===== config.mk =====
export PLATFORM = ihp-sg13g2
export DESIGN_NAME = counter_extender
export DESIGN_NICKNAME = d
export VERILOG_FILES = /design/src/rtl/counter_pkg.sv /design/src/rtl/counter_extender_snap_buffer.sv /design/src/rtl/counter_extender.sv
export SDC_FILE = /design/constraint.sdc
export NUM_CORES = 1
export LEC_CHECK = 0
export ABC_AREA = 1
export BUFFER_PORTS_ARGS = -buffer_cell sg13g2_buf_2
export CAP_MARGIN = 20
export CORE_MARGIN = 25
export CORE_UTILIZATION = 50
export DETAILED_ROUTE_END_ITERATION = 7
export PLACE_DENSITY_LB_ADDON = 0.3
export SLEW_MARGIN = 20
export SYNTH_ARGS = -nofsm -noshare
export SYNTH_HDL_FRONTEND = slang
export SYNTH_SLANG_ARGS = --single-unit

===== constraint.sdc =====
create_clock -name clk -period 1.55 [get_ports clk]
set_input_delay 0.2325 -clock clk [delete_from_list [all_inputs] [get_ports clk]]
set_output_delay 0.2325 -clock clk [all_outputs]
set_load 0.01 [all_outputs]

===== src/rtl/counter_pkg.sv =====
// Shared definitions for the counter family: mode encodings, threshold FSM states, default widths.
package counter_pkg;

  localparam int UPPER_W_DEFAULT = 12;

  localparam logic [1:0] MODE_DOWN = 2'b01;
  localparam logic [1:0] MODE_LOAD = 2'b11;

  typedef enum logic {
    ST_BELOW = 1'b0,
    ST_ABOVE = 1'b1
  } thr_state_t;

endpackage


===== src/rtl/counter_extender_snap_buffer.sv =====
// Single-entry valid/ready snapshot register; capture lands on the next edge.
// A capture is accepted when empty or when the held entry is acked that same cycle, else flagged as a drop.
module snap_buffer #(
  parameter int W = 16
) (
  input  logic         clk,
  input  logic         reset,
  input  logic         capture,
  input  logic [W-1:0] cap_data,
  input  logic         snap_ready,
  output logic         snap_valid,
  output logic [W-1:0] snap_data,
  output logic         drop_evt
);

  logic accept;

  assign accept   = capture && (!snap_valid || snap_ready);
  assign drop_evt = capture && snap_valid && !snap_ready;

  always_ff @(posedge clk) begin
    if (reset) begin
      snap_valid <= 1'b0;
      snap_data  <= '0;
    end else if (accept) begin
      snap_valid <= 1'b1;
      snap_data  <= cap_data;
    end else if (snap_valid && snap_ready) begin
      snap_valid <= 1'b0;
    end
  end

endmodule


===== src/rtl/counter_extender.sv =====
// Extends the 4-bit counter with an upper register, sticky wrap flags and a threshold-crossing snapshot.
// Upper/flags update one edge after the cause; snapshot is presented one edge after a crossing via valid/ready.
module counter_extender
  import counter_pkg::*;
#(
  parameter int UPPER_W = UPPER_W_DEFAULT
) (
  input  logic               clk,
  input  logic               reset,
  input  logic               enable,
  input  logic [1:0]         mode,
  input  logic [3:0]         Q,
  input  logic               rco,
  input  logic               load,
  input  logic [UPPER_W+3:0] thr,
  input  logic               clr_flags,
  output logic [UPPER_W+3:0] ext_value,
  output logic               ovf,
  output logic               unf,
  output logic               snap_valid,
  output logic [UPPER_W+3:0] snap_data,
  input  logic               snap_ready,
  output logic               drop
);

  localparam int EXT_W = UPPER_W + 4;

  logic [UPPER_W-1:0] upper;
  logic [UPPER_W-1:0] upper_nxt;
  logic               set_ovf;
  logic               set_unf;
  logic               at_or_above;
  logic               crossing;
  logic               drop_evt;
  thr_state_t         state;

  assign ext_value   = {upper, Q};
  assign at_or_above = (ext_value >= thr);
  assign crossing    = (state == ST_BELOW) && at_or_above;

  // Load beats a step; a load-mode rco without load leaves upper alone.
  always_comb begin
    upper_nxt = upper;
    set_ovf   = 1'b0;
    set_unf   = 1'b0;
    if (load) begin
      upper_nxt = '0;
    end else if (enable && rco) begin
      case (mode)
        MODE_DOWN: begin
          upper_nxt = upper - UPPER_W'(1);
          set_unf   = (upper == '0);
        end
        MODE_LOAD: upper_nxt = upper;
        default: begin
          upper_nxt = upper + UPPER_W'(1);
          set_ovf   = &upper;
        end
      endcase
    end
  end

  always_ff @(posedge clk) begin
    if (reset) begin
      upper <= '0;
      ovf   <= 1'b0;
      unf   <= 1'b0;
      drop  <= 1'b0;
      state <= ST_BELOW;
    end else begin
      upper <= upper_nxt;
      ovf   <= set_ovf  || (ovf  && !clr_flags);
      unf   <= set_unf  || (unf  && !clr_flags);
      drop  <= drop_evt || (drop && !clr_flags);
      case (state)
        ST_BELOW: if (at_or_above)  state <= ST_ABOVE;
        ST_ABOVE: if (!at_or_above) state <= ST_BELOW;
        default:                    state <= ST_BELOW;
      endcase
    end
  end

  snap_buffer #(
    .W(EXT_W)
  ) u_snap (
    .clk        (clk),
    .reset      (reset),
    .capture    (crossing),
    .cap_data   (ext_value),
    .snap_ready (snap_ready),
    .snap_valid (snap_valid),
    .snap_data  (snap_data),
    .drop_evt   (drop_evt)
  );

endmodule

==> flow_metrics.py, run 1 <==
metrics = {
    "sta": {
        "hold_viol": 0,
        "whs_ps": 174,
        "drv_slew": 0,
        "fin_crit_ps": 1490,
        "drv_fanout": 0,
        "post-route-period-util_pct": 95.9,
        "rsz0062_at_grt": "yes",
        "setup_viol": 0,
        "fin_worst_skew_ps": 7.89,
        "slew_headroom_pct": 86.2,
        "timing.setup.tns_ps": 0,
        "tightest_slew_ps": 346,
        "fmax_mhz": 673,
        "setup_ws_ps": 63.9,
    },
    "pwr": {
        "p_int_w": 0.00151,
        "power.switching_w": 0.000370,
        "p_total_w": 0.00188,
        "seqPwrFrac_pct": 63.7,
        "power_density_mw_per_mm2": 358,
        "p_comb_share_pct": 12.7,
        "p_clk_share_pct": 23.5,
        "vdd_drop_max_uv": 5530,
        "swShare_pct": 19.7,
        "leakagePower_nw": 184,
    },
    "logic_synthesis": {
        "synth_seq_cells": 33,
        "syn_area_sq_mm": 0.00407,
        "avgSynthCellArea_sq_um": 13.3,
        "synth-seq-area-share_pct": 39.7,
        "ys_warn_count": 1,
        "synthCells": 306,
        "synth_cell_types": 31,
    },
    "grt": {
        "first_global_vias": 2287,
        "grt_usage_pct": 6.67,
        "grt_use_metal2_pct": 18.4,
        "grt.metal4_usage_pct": 0.165,
        "metal3_usage_pct": 9.23,
        "top_usage_layer": "Metal2",
        "grt_pass1_wl_um": 14600,
        "gr-total-overflow": 0,
        "grt_start_max_net_pins": 9,
        "antenna_found_initial": 0,
    },
    "die": {
        "die_w_um": 140,
        "io-pin-count": 65,
        "fp.dieArea_sq_mm": 0.0197,
        "rows": 23,
        "nWellTaps": 0,
        "coreArea_sq_mm": 0.00780,
        "die_h_um": 140,
        "start_util_pct": 52.1,
    },
    "hold_path": {
        "hp-class": "in -> reg",
    },
    "finish": {
        "regArea_sq_mm": 0.00162,
        "fill_cells": 421,
        "multi_input_area_sq_mm": 0.00211,
        "drive_gt1_share_pct": 28.2,
        "final_cell_mix": "buf_2, nand2_1, inv_1",
        "fin_cells": 436,
        "mostFrequentLayoutCell": "buf_2",
        "area_growth_pct": 29.0,
        "final_nets": 460,
        "antenna_cells": 0,
    },
    "place": {
        "gp_congestion": 0.535,
        "place_inst": 416,
        "dp_hpwl_um": 7800,
        "dp_slack_ps": -47.5,
        "port_buffers": 64,
    },
    "clock_network": {
        "holdBufCountCts": 0,
        "path_clk_slew_ps": 40,
        "cts_max_path_buffers": 2,
        "clock-sinks": 33,
        "cts_buffers": 9,
        "clock_latency_ps": 220,
        "cts_tree": "done",
        "root_buffer": "buf_4",
        "cts_max_level": 3,
    },
    "critical_path": {
        "path_class": "reg -> reg",
        "critPathArrivalTime_ps": 1590,
        "endpoint_kind": "flip-flop",
        "regToRegSetupSlack_ps": 60,
        "start_kind": "flip-flop",
        "cp_max_fo": 7,
        "critPathRequiredTime_ps": 1650,
    },
    "flow_run": {
        "drv_cap": 0,
    },
    "route": {
        "post-route-drc-count": 0,
        "ant_nets": 0,
        "vias_per_cell": 5.29,
        "drt_iter0_markers": 230,
        "vias": 2308,
        "finalWirelength_um": 9650,
        "first_pass_iters": 4,
        "wl_per_cell_um": 22.1,
    },
    "run_status": {
        "outcome": "completed",
    },
}
==> stage by stage <==
step                      cell area (sq um)  util, %
after floorplan                        4300        -
after global placement                 4920     63.1
after detailed placement               4920     63.1
after CTS                              5090     65.2
after global routing                   5250     67.3
final                                  5250     67.3
==> sequential cells by signal, indices dropped and copies added, names as in the netlist <==
name               cells
drop                   1
ovf                    1
state                  1
u_snap.snap_data      16
u_snap.snap_valid      1
unf                    1
upper                 12
==> layer usage <==
metal	share of wire (%)	wire [um]
Metal3	40	3820
Metal5	0	0
Metal4	5.6	542
Metal2	55	5290
==> synthesized netlist by cell type <==
cell type  number  share of area, %
nor2_2         11               2.9
xnor2_1        18               6.4
nor3_1          1              0.22
buf_2           2              0.45
buf_1          12               2.1
tiehi           1              0.18
inv_4           2              0.54
a21oi_1        18               4.0
nand2_2         3              0.80
a21o_1          1              0.31
o21ai_1        27               6.0
and2_1          1              0.22
inv_2           2              0.36
inv_1          33               4.4
nand4_1        23               6.2
nor4_2          1              0.54
buf_4           1              0.36
buf_8           1              0.58
nand2_1        50               8.9
buf_16          1               1.1
a22oi_1         8               2.1
nor2b_1         1              0.22
nand3_1         7               1.6
nor4_1          2              0.54
and3_1          1              0.31
nor2_1         39               7.0
nand2b_1        2              0.45
nand3b_1        1              0.31
dfrbpq_1       33                40
xor2_1          2              0.71
a21oi_2         1              0.36
==> cell type report <==
| class | count | area share, % |
|---|---|---|
| Tie cell | 33 | 4.56 |
| Multi-Input combinational cell | 218 | 40.3 |
| Inverter | 37 | 4.15 |
| Sequential cell | 33 | 30.9 |
| Clock buffer | 9 | 2.49 |
| Clock inverter | 7 | 0.726 |
| Timing Repair Buffer | 99 | 16.9 |
==> critical path: stages, from the launching register on <==
cell      delay (ps)
dfrbpq_2         200
inv_4             40
nor2_2            40
a21oi_2           60
nand3b_1         120
a21o_1           140
nor4_2           130
nand2_1           70
nand3_1           60
nand2_2           80
nand2_2           50
and3_2           180
buf_8            110
nor2_2            40
nor2_2            50
==> power by group through the flow <==
stage / clock network [W] / registers [W] / logic, W
3_3_place_gp: 0 / 0.00121 / 0.000215
2_1_floorplan: 0 / 0.00121 / 0.000135
6_report: 0.000442 / 0.00120 / 0.000239
3_5_place_dp: 0 / 0.00121 / 0.000222
5_1_grt: 0.000496 / 0.00120 / 0.000266
4_1_cts: 0.000455 / 0.00120 / 0.000223
==> cell families after synthesis <==
group                  count (synthesis)  share of synthesized area (%)
AO/OA/AOI/OAI                         55                           12.8
other                                  1                          0.178
XOR/XNOR                              20                           7.14
flip-flops                            33                           39.7
buffers and inverters                 54                           9.95
AND/OR/NAND/NOR                      143                           30.2
==> worst paths after layout <==
| kind | from | to | depth (start not counted) |
|---|---|---|---|
| setup / recovery | upper[7]$_SDFFE_PP0P_ | u_snap.snap_data[3]$_SDFFE_PP0P_ | 14 |
| hold / removal | reset | ovf$_SDFF_PP0_ | 2 |
| setup reg to reg | upper[7]$_SDFFE_PP0P_ | u_snap.snap_data[3]$_SDFFE_PP0P_ | 14 |
| hold reg to reg | u_snap.snap_data[5]$_SDFFE_PP0P_ | u_snap.snap_data[5]$_SDFFE_PP0P_ | 2 |
==> timing repair <==
action / in CTS / in global routing
setup buffers: 0 / 4
resized for setup: 0 / 33
endpoints found under the setup margin: 0 / 18
hold endpoints to repair: 0 / 0
Power figures use the tool's default switching activity.
==> run 2: changes to the inputs <==
- ABC_CLOCK_PERIOD_IN_PS: unset -> 1550
- REMOVE_ABC_BUFFERS: unset -> 1
==> run 2 against run 1 <==
Sequential cell count unchanged. Combinational power down 6%. Clock skew down 1.9 ps. Cell count down 0.69%. Register-to-register slack better by 70 ps. Core utilization down 1.4 points. Hold slack worse by 8.3 ps. First-iteration DRC count down 36%. Global-route usage down 0.37 points. Setup slack better by 75 ps.
==> flow_metrics.py, run 2 (synthesis gave the netlist of run 1 again) <==
metrics = {
    "hold_path": {
        "hp-class": "in -> reg",
        "hold_end": "state$_SDFF_PP0_",
        "holdPathStages": 2,
        "hold_path.startpoint": "reset",
    },
    "place": {
        "dpl_cell_area_sq_mm": 0.00495,
        "dp_slack_ps": 23.8,
        "port_buffers": 64,
        "dp_hpwl_um": 7440,
        "gp_congestion": 0.542,
    },
    "finish": {
        "top_register": "u_snap.snap_data",
        "largest_reg_flops": 16,
        "largestRegisters": "u_snap.snap_data (16), upper (12)",
        "drive_gt1_share_pct": 24.2,
        "fill_cells": 437,
        "mostFrequentLayoutCell": "buf_2",
        "final_core_util_pct": 65.8,
        "area_growth_pct": 26.3,
        "antenna_cells": 0,
        "final_nets": 457,
        "final_cell_mix": "buf_2, nand2_1, inv_1",
        "final_area_sq_mm": 0.00514,
    },
    "pwr": {
        "power_density_mw_per_mm2": 363,
        "p_comb_share_pct": 12.1,
        "p_clk_share_pct": 23.8,
        "swShare_pct": 19.4,
        "leakagePower_nw": 188,
        "seqPwrFrac_pct": 64.2,
        "vdd_drop_max_uv": 3970,
        "p_int_w": 0.00150,
        "power.switching_w": 0.000362,
    },
    "route": {
        "vias_per_cell": 5.18,
        "drt_iter0_markers": 147,
        "wl_per_cell_um": 20.7,
        "vias": 2241,
        "post-route-drc-count": 0,
        "finalWirelength_um": 8950,
        "ant_nets": 0,
        "first_pass_iters": 4,
    },
    "grt": {
        "grt_start_max_net_pins": 9,
        "first_global_vias": 2223,
        "antenna_found_initial": 0,
        "grt_pass1_wl_um": 13700,
        "gr-total-overflow": 0,
        "grt_usage_pct": 6.30,
    },
    "sta": {
        "tightest_slew_ps": 267,
        "rsz0062_at_grt": "yes",
        "setup_ws_ps": 138,
        "drv_fanout": 0,
        "hold_viol": 0,
        "fmax_mhz": 708,
        "setup_viol": 0,
        "slew_headroom_pct": 89.4,
        "drv_slew": 0,
        "post-route-period-util_pct": 91.1,
        "fin_worst_skew_ps": 6.03,
        "fin_crit_ps": 1410,
    },
    "critical_path": {
        "start_kind": "flip-flop",
        "critical_path.max_stage_delay_ps": 200,
        "reg2reg_from": "upper[7]$_SDFFE_PP0P_",
        "crit_chain": "inv_4 > nor2_2 > a21oi_2 > nand3b_1 > a21o_1 > nor4_2 > nand2_1 > nand3_1 > nand2_2 > nand2_2 > and3_1 > buf_2 > nor2_1 > nor2_1",
        "cp_max_fo": 8,
        "critPathRequiredTime_ps": 1650,
        "path_class": "reg -> reg",
        "regToRegSetupSlack_ps": 140,
        "critPathArrivalTime_ps": 1510,
        "reg2regPathDepth": 14,
        "endpoint_kind": "flip-flop",
        "cp_slowest_cell": "dfrbpq_2",
        "path_buf_inv": 2,
        "r2r-end": "u_snap.snap_data[0]$_SDFFE_PP0P_",
        "crit_family": "simple AND/OR/NAND/NOR gates",
    },
    "clock_network": {
        "cts_max_path_buffers": 2,
        "holdBufCountCts": 0,
        "cts_tree": "done",
        "clock-sinks": 33,
        "cts_buffers": 9,
        "path_clk_slew_ps": 40,
        "root_buffer": "buf_4",
        "cts_max_level": 3,
        "clock_latency_ps": 230,
    },
    "die": {
        "die_h_um": 140,
        "fp.dieArea_sq_mm": 0.0197,
        "start_util_pct": 52.1,
        "die_w_um": 140,
        "coreArea_sq_mm": 0.00780,
        "io-pin-count": 65,
        "rows": 23,
        "nWellTaps": 0,
    },
    "flow_run": {
        "drv_cap": 0,
    },
    "run_status": {
        "outcome": "completed",
    },
}
run 2: worst register-to-register path, stage by stage (launching register included):
cell	delay [ps]
dfrbpq_2	200
inv_4	40
nor2_2	40
a21oi_2	50
nand3b_1	110
a21o_1	130
nor4_2	90
nand2_1	70
nand3_1	50
nand2_2	70
nand2_2	50
and3_1	130
buf_2	140
nor2_1	50
nor2_1	50
run 2: worst max-delay path by stage:
stage	depth (start not counted)	from	slack, ps	to
5_1_grt	15	upper[7]$_SDFFE_PP0P_	-1	u_snap.snap_data[14]$_SDFFE_PP0P_
2_1_floorplan	12	upper[6]$_SDFFE_PP0P_	20	u_snap.snap_data[0]$_SDFFE_PP0P_
6_report	14	upper[7]$_SDFFE_PP0P_	140	u_snap.snap_data[0]$_SDFFE_PP0P_
4_1_cts	15	upper[1]$_SDFFE_PP0P_	60	upper[11]$_SDFFE_PP0P_
3_5_place_dp	20	Q[1]	20	u_snap.snap_data[13]$_SDFFE_PP0P_
3_3_place_gp	19	Q[1]	80	u_snap.snap_data[2]$_SDFFE_PP0P_
run 2: what timing repair did:
item / 4_1_cts / 5_1_grt
endpoints found under the setup margin: 0 / 19
setup buffers: 0 / 1
gates resized for setup: 0 / 6
run 2: cell type report:
class / count / area [sq um] / area share (%)
timing repair buffer: 96 / 846 / 16.5
tie: 33 / 240 / 4.66
clock inverter: 7 / 38.1 / 0.742
multi-input combinational: 218 / 2050 / 39.8
inverter: 37 / 218 / 4.24
clock buffer: 9 / 131 / 2.54
sequential: 33 / 1620 / 31.5
run 2: routing by layer:
| metal | wire length (um) | track usage [%] | up-vias |
|---|---|---|---|
| Metal1 | - | - | 1244 |
| Metal2 | 4860 | 16.5 | 950 |
| Metal3 | 3920 | 9.51 | 47 |
| Metal4 | 177 | 0 | 0 |
| Metal5 | 0 | 0 | - |
run 2: per-stage QoR:
stage / setup TNS [ps] / power, W / std cells / hold slack [ps]
final: 0 / 0.00187 / 433 / 166
after global routing: -1.26 / 0.00195 / 433 / 157
after CTS: 0 / 0.00188 / 432 / 160
after detailed placement: 0 / 0.00143 / 416 / 289
after floorplan: 0 / 0.00133 / 321 / 285
after global placement: 0 / 0.00143 / 416 / 288
run 2: power groups by stage:
stage	combinational, W	sequential (W)	clock (W)
after floorplan	0.000119	0.00121	0
after global placement	0.000217	0.00121	0
after detailed placement	0.000222	0.00121	0
after CTS	0.000223	0.00120	0.000457
after global routing	0.000251	0.00120	0.000500
final	0.000225	0.00120	0.000444
==> run 3: changes to the inputs <==
- PLACE_DENSITY: unset -> 0.85
- PLACE_DENSITY_LB_ADDON: 0.3 -> unset
==> run 3 against run 2 <==
Sequential power about the same. Total power increased by 0.13%. Die area unchanged. First-iteration DRC count up 12%. Cell count is 0.92% lower. Critical path type unchanged. Setup slack worse by 31 ps. Wire length rose by 0.88%. Critical endpoint is now u_snap.snap_data[7]$_SDFFE_PP0P_. Core utilization decreased by 0.23 points. Sequential share of layout area increased by 0.15 points.
==> flow_metrics.py, run 3 (synthesis gave the netlist of run 1 again) <==
metrics = {
    "pwr": {
        "power_density_mw_per_mm2": 365,
        "vdd_drop_max_uv": 4940,
        "leakagePower_nw": 194,
    },
    "sta": {
        "fin_worst_skew_ps": 6.48,
        "fmax_mhz": 693,
        "drv_slew": 0,
        "fin_crit_ps": 1440,
        "drv_fanout": 0,
        "setup_viol": 0,
        "tightest_slew_ps": 247,
        "timing.setup.tns_ps": 0,
        "whs_ps": 169,
        "hold_viol": 0,
        "slew_headroom_pct": 90.2,
        "post-route-period-util_pct": 93.1,
    },
    "route": {
        "dr.max_layer_used": "Metal4",
        "drt_iter0_markers": 164,
        "wl_metal2_um": 4840,
        "vias": 2274,
        "route.metal3.wl_um": 3780,
        "wl_per_cell_um": 21.1,
        "vias_per_cell": 5.30,
        "wl_metal4_um": 410,
        "ant_nets": 0,
        "finalWirelength_um": 9030,
        "post-route-drc-count": 0,
        "first_pass_iters": 4,
    },
    "finish": {
        "regArea_sq_mm": 0.00162,
        "area_growth_pct": 25.9,
        "multi_input_area_sq_mm": 0.00205,
        "final_cell_mix": "buf_2, nand2_1, inv_1, nor2_1, tiehi",
        "largest_reg_flops": 16,
        "fin_cells": 429,
        "final_area_sq_mm": 0.00512,
        "antenna_cells": 0,
        "fill_cells": 410,
        "final_nets": 453,
        "mostFrequentLayoutCell": "buf_2",
        "largestRegisters": "u_snap.snap_data (16), upper (12)",
        "top_register": "u_snap.snap_data",
        "drive_gt1_share_pct": 24.9,
    },
    "hold_path": {
        "hp-class": "in -> reg",
        "hold_end": "state$_SDFF_PP0_",
        "holdPathStages": 2,
        "hold_path.startpoint": "reset",
    },
    "critical_path": {
        "endpoint_kind": "flip-flop",
        "critPathRequiredTime_ps": 1640,
        "cp_max_fo": 8,
        "path_class": "reg -> reg",
        "r2r-end": "u_snap.snap_data[7]$_SDFFE_PP0P_",
        "reg2regPathDepth": 14,
        "regToRegSetupSlack_ps": 110,
        "reg2reg_from": "upper[7]$_SDFFE_PP0P_",
        "start_kind": "flip-flop",
        "critPathArrivalTime_ps": 1540,
    },
    "flow_run": {
        "drv_cap": 0,
    },
    "clock_network": {
        "clock_latency_ps": 220,
        "cts_max_path_buffers": 2,
        "path_clk_slew_ps": 40,
        "cts_max_level": 3,
        "holdBufCountCts": 0,
        "root_buffer": "buf_4",
        "cts_buffers": 9,
        "cts_tree": "done",
        "clock-sinks": 33,
    },
    "die": {
        "nWellTaps": 0,
        "coreArea_sq_mm": 0.00780,
        "die_h_um": 140,
        "io-pin-count": 65,
        "rows": 23,
        "fp.dieArea_sq_mm": 0.0197,
        "die_w_um": 140,
        "start_util_pct": 52.1,
    },
    "place": {
        "place_inst": 412,
        "port_buffers": 64,
        "dp_hpwl_um": 7510,
        "dpl_cell_area_sq_mm": 0.00491,
        "gp_congestion": 0.534,
    },
    "grt": {
        "grt_start_max_net_pins": 9,
        "gr-total-overflow": 0,
        "grt_usage_pct": 6.23,
        "grt_pass1_wl_um": 13500,
        "antenna_found_initial": 0,
        "first_global_vias": 2206,
    },
    "run_status": {
        "outcome": "completed",
    },
}
run 3: critical path, stage by stage (launching register included):
cell and delay (ps):
dfrbpq_1 200, inv_4 50, nor2_2 40, a21oi_2 50, nand3b_1 100, a21o_1 130
nor4_2 110, nand2_1 80, nand3_1 50, nand2_2 70, nand2_2 60, and3_1 140
buf_4 130, nor2_2 40, nor2_1 60
run 3: worst max-delay path by stage:
stage | start | endpoint | slack, ps | cells after the start
after floorplan | upper[6]$_SDFFE_PP0P_ | u_snap.snap_data[0]$_SDFFE_PP0P_ | 20 | 12
after global routing | upper[1]$_SDFFE_PP0P_ | upper[11]$_SDFFE_PP0P_ | -30 | 15
after detailed placement | Q[1] | u_snap.snap_data[13]$_SDFFE_PP0P_ | -3 | 19
after global placement | mode[1] | upper[11]$_SDFFE_PP0P_ | 60 | 17
final | upper[7]$_SDFFE_PP0P_ | u_snap.snap_data[7]$_SDFFE_PP0P_ | 110 | 14
after CTS | upper[1]$_SDFFE_PP0P_ | upper[11]$_SDFFE_PP0P_ | 60 | 15
run 3: cell type report:
cell class	instances	share of cell area, %
Clock buffer	9	2.55
Clock inverter	7	0.744
Inverter	37	4.29
Multi-Input combinational cell	218	40.0
Sequential cell	33	31.7
Tie cell	33	4.68
Timing Repair Buffer	92	16.1
run 3: repair_timing:
action,in CTS,in global routing
hold endpoints to repair,0,0
setup buffers,0,1
endpoints found under the setup margin,0,17
resized for setup,0,11
run 3: metal layers:
layer	track usage (%)	up-vias
Metal2	16.2	970
Metal4	0.213	0
Metal3	9.39	66
Metal5	0	-
Metal1	-	1238
run 3: per-stage QoR:
step	utilization, %	total power (W)	setup WS, ps
6_report	65.6	0.00187	107
5_1_grt	65.6	0.00194	-29.2
4_1_cts	65.1	0.00187	57.6
3_5_place_dp	62.9	0.00143	-3.43
3_3_place_gp	62.9	0.00142	61.1
2_1_floorplan	-	0.00133	17.5
run 3: power by group:
| part | switching [W] | internal (W) |
|---|---|---|
| logic | 0.000129 | 0.0000942 |
| registers | 0.0000150 | 0.00118 |
| clock network | 0.000220 | 0.000226 |
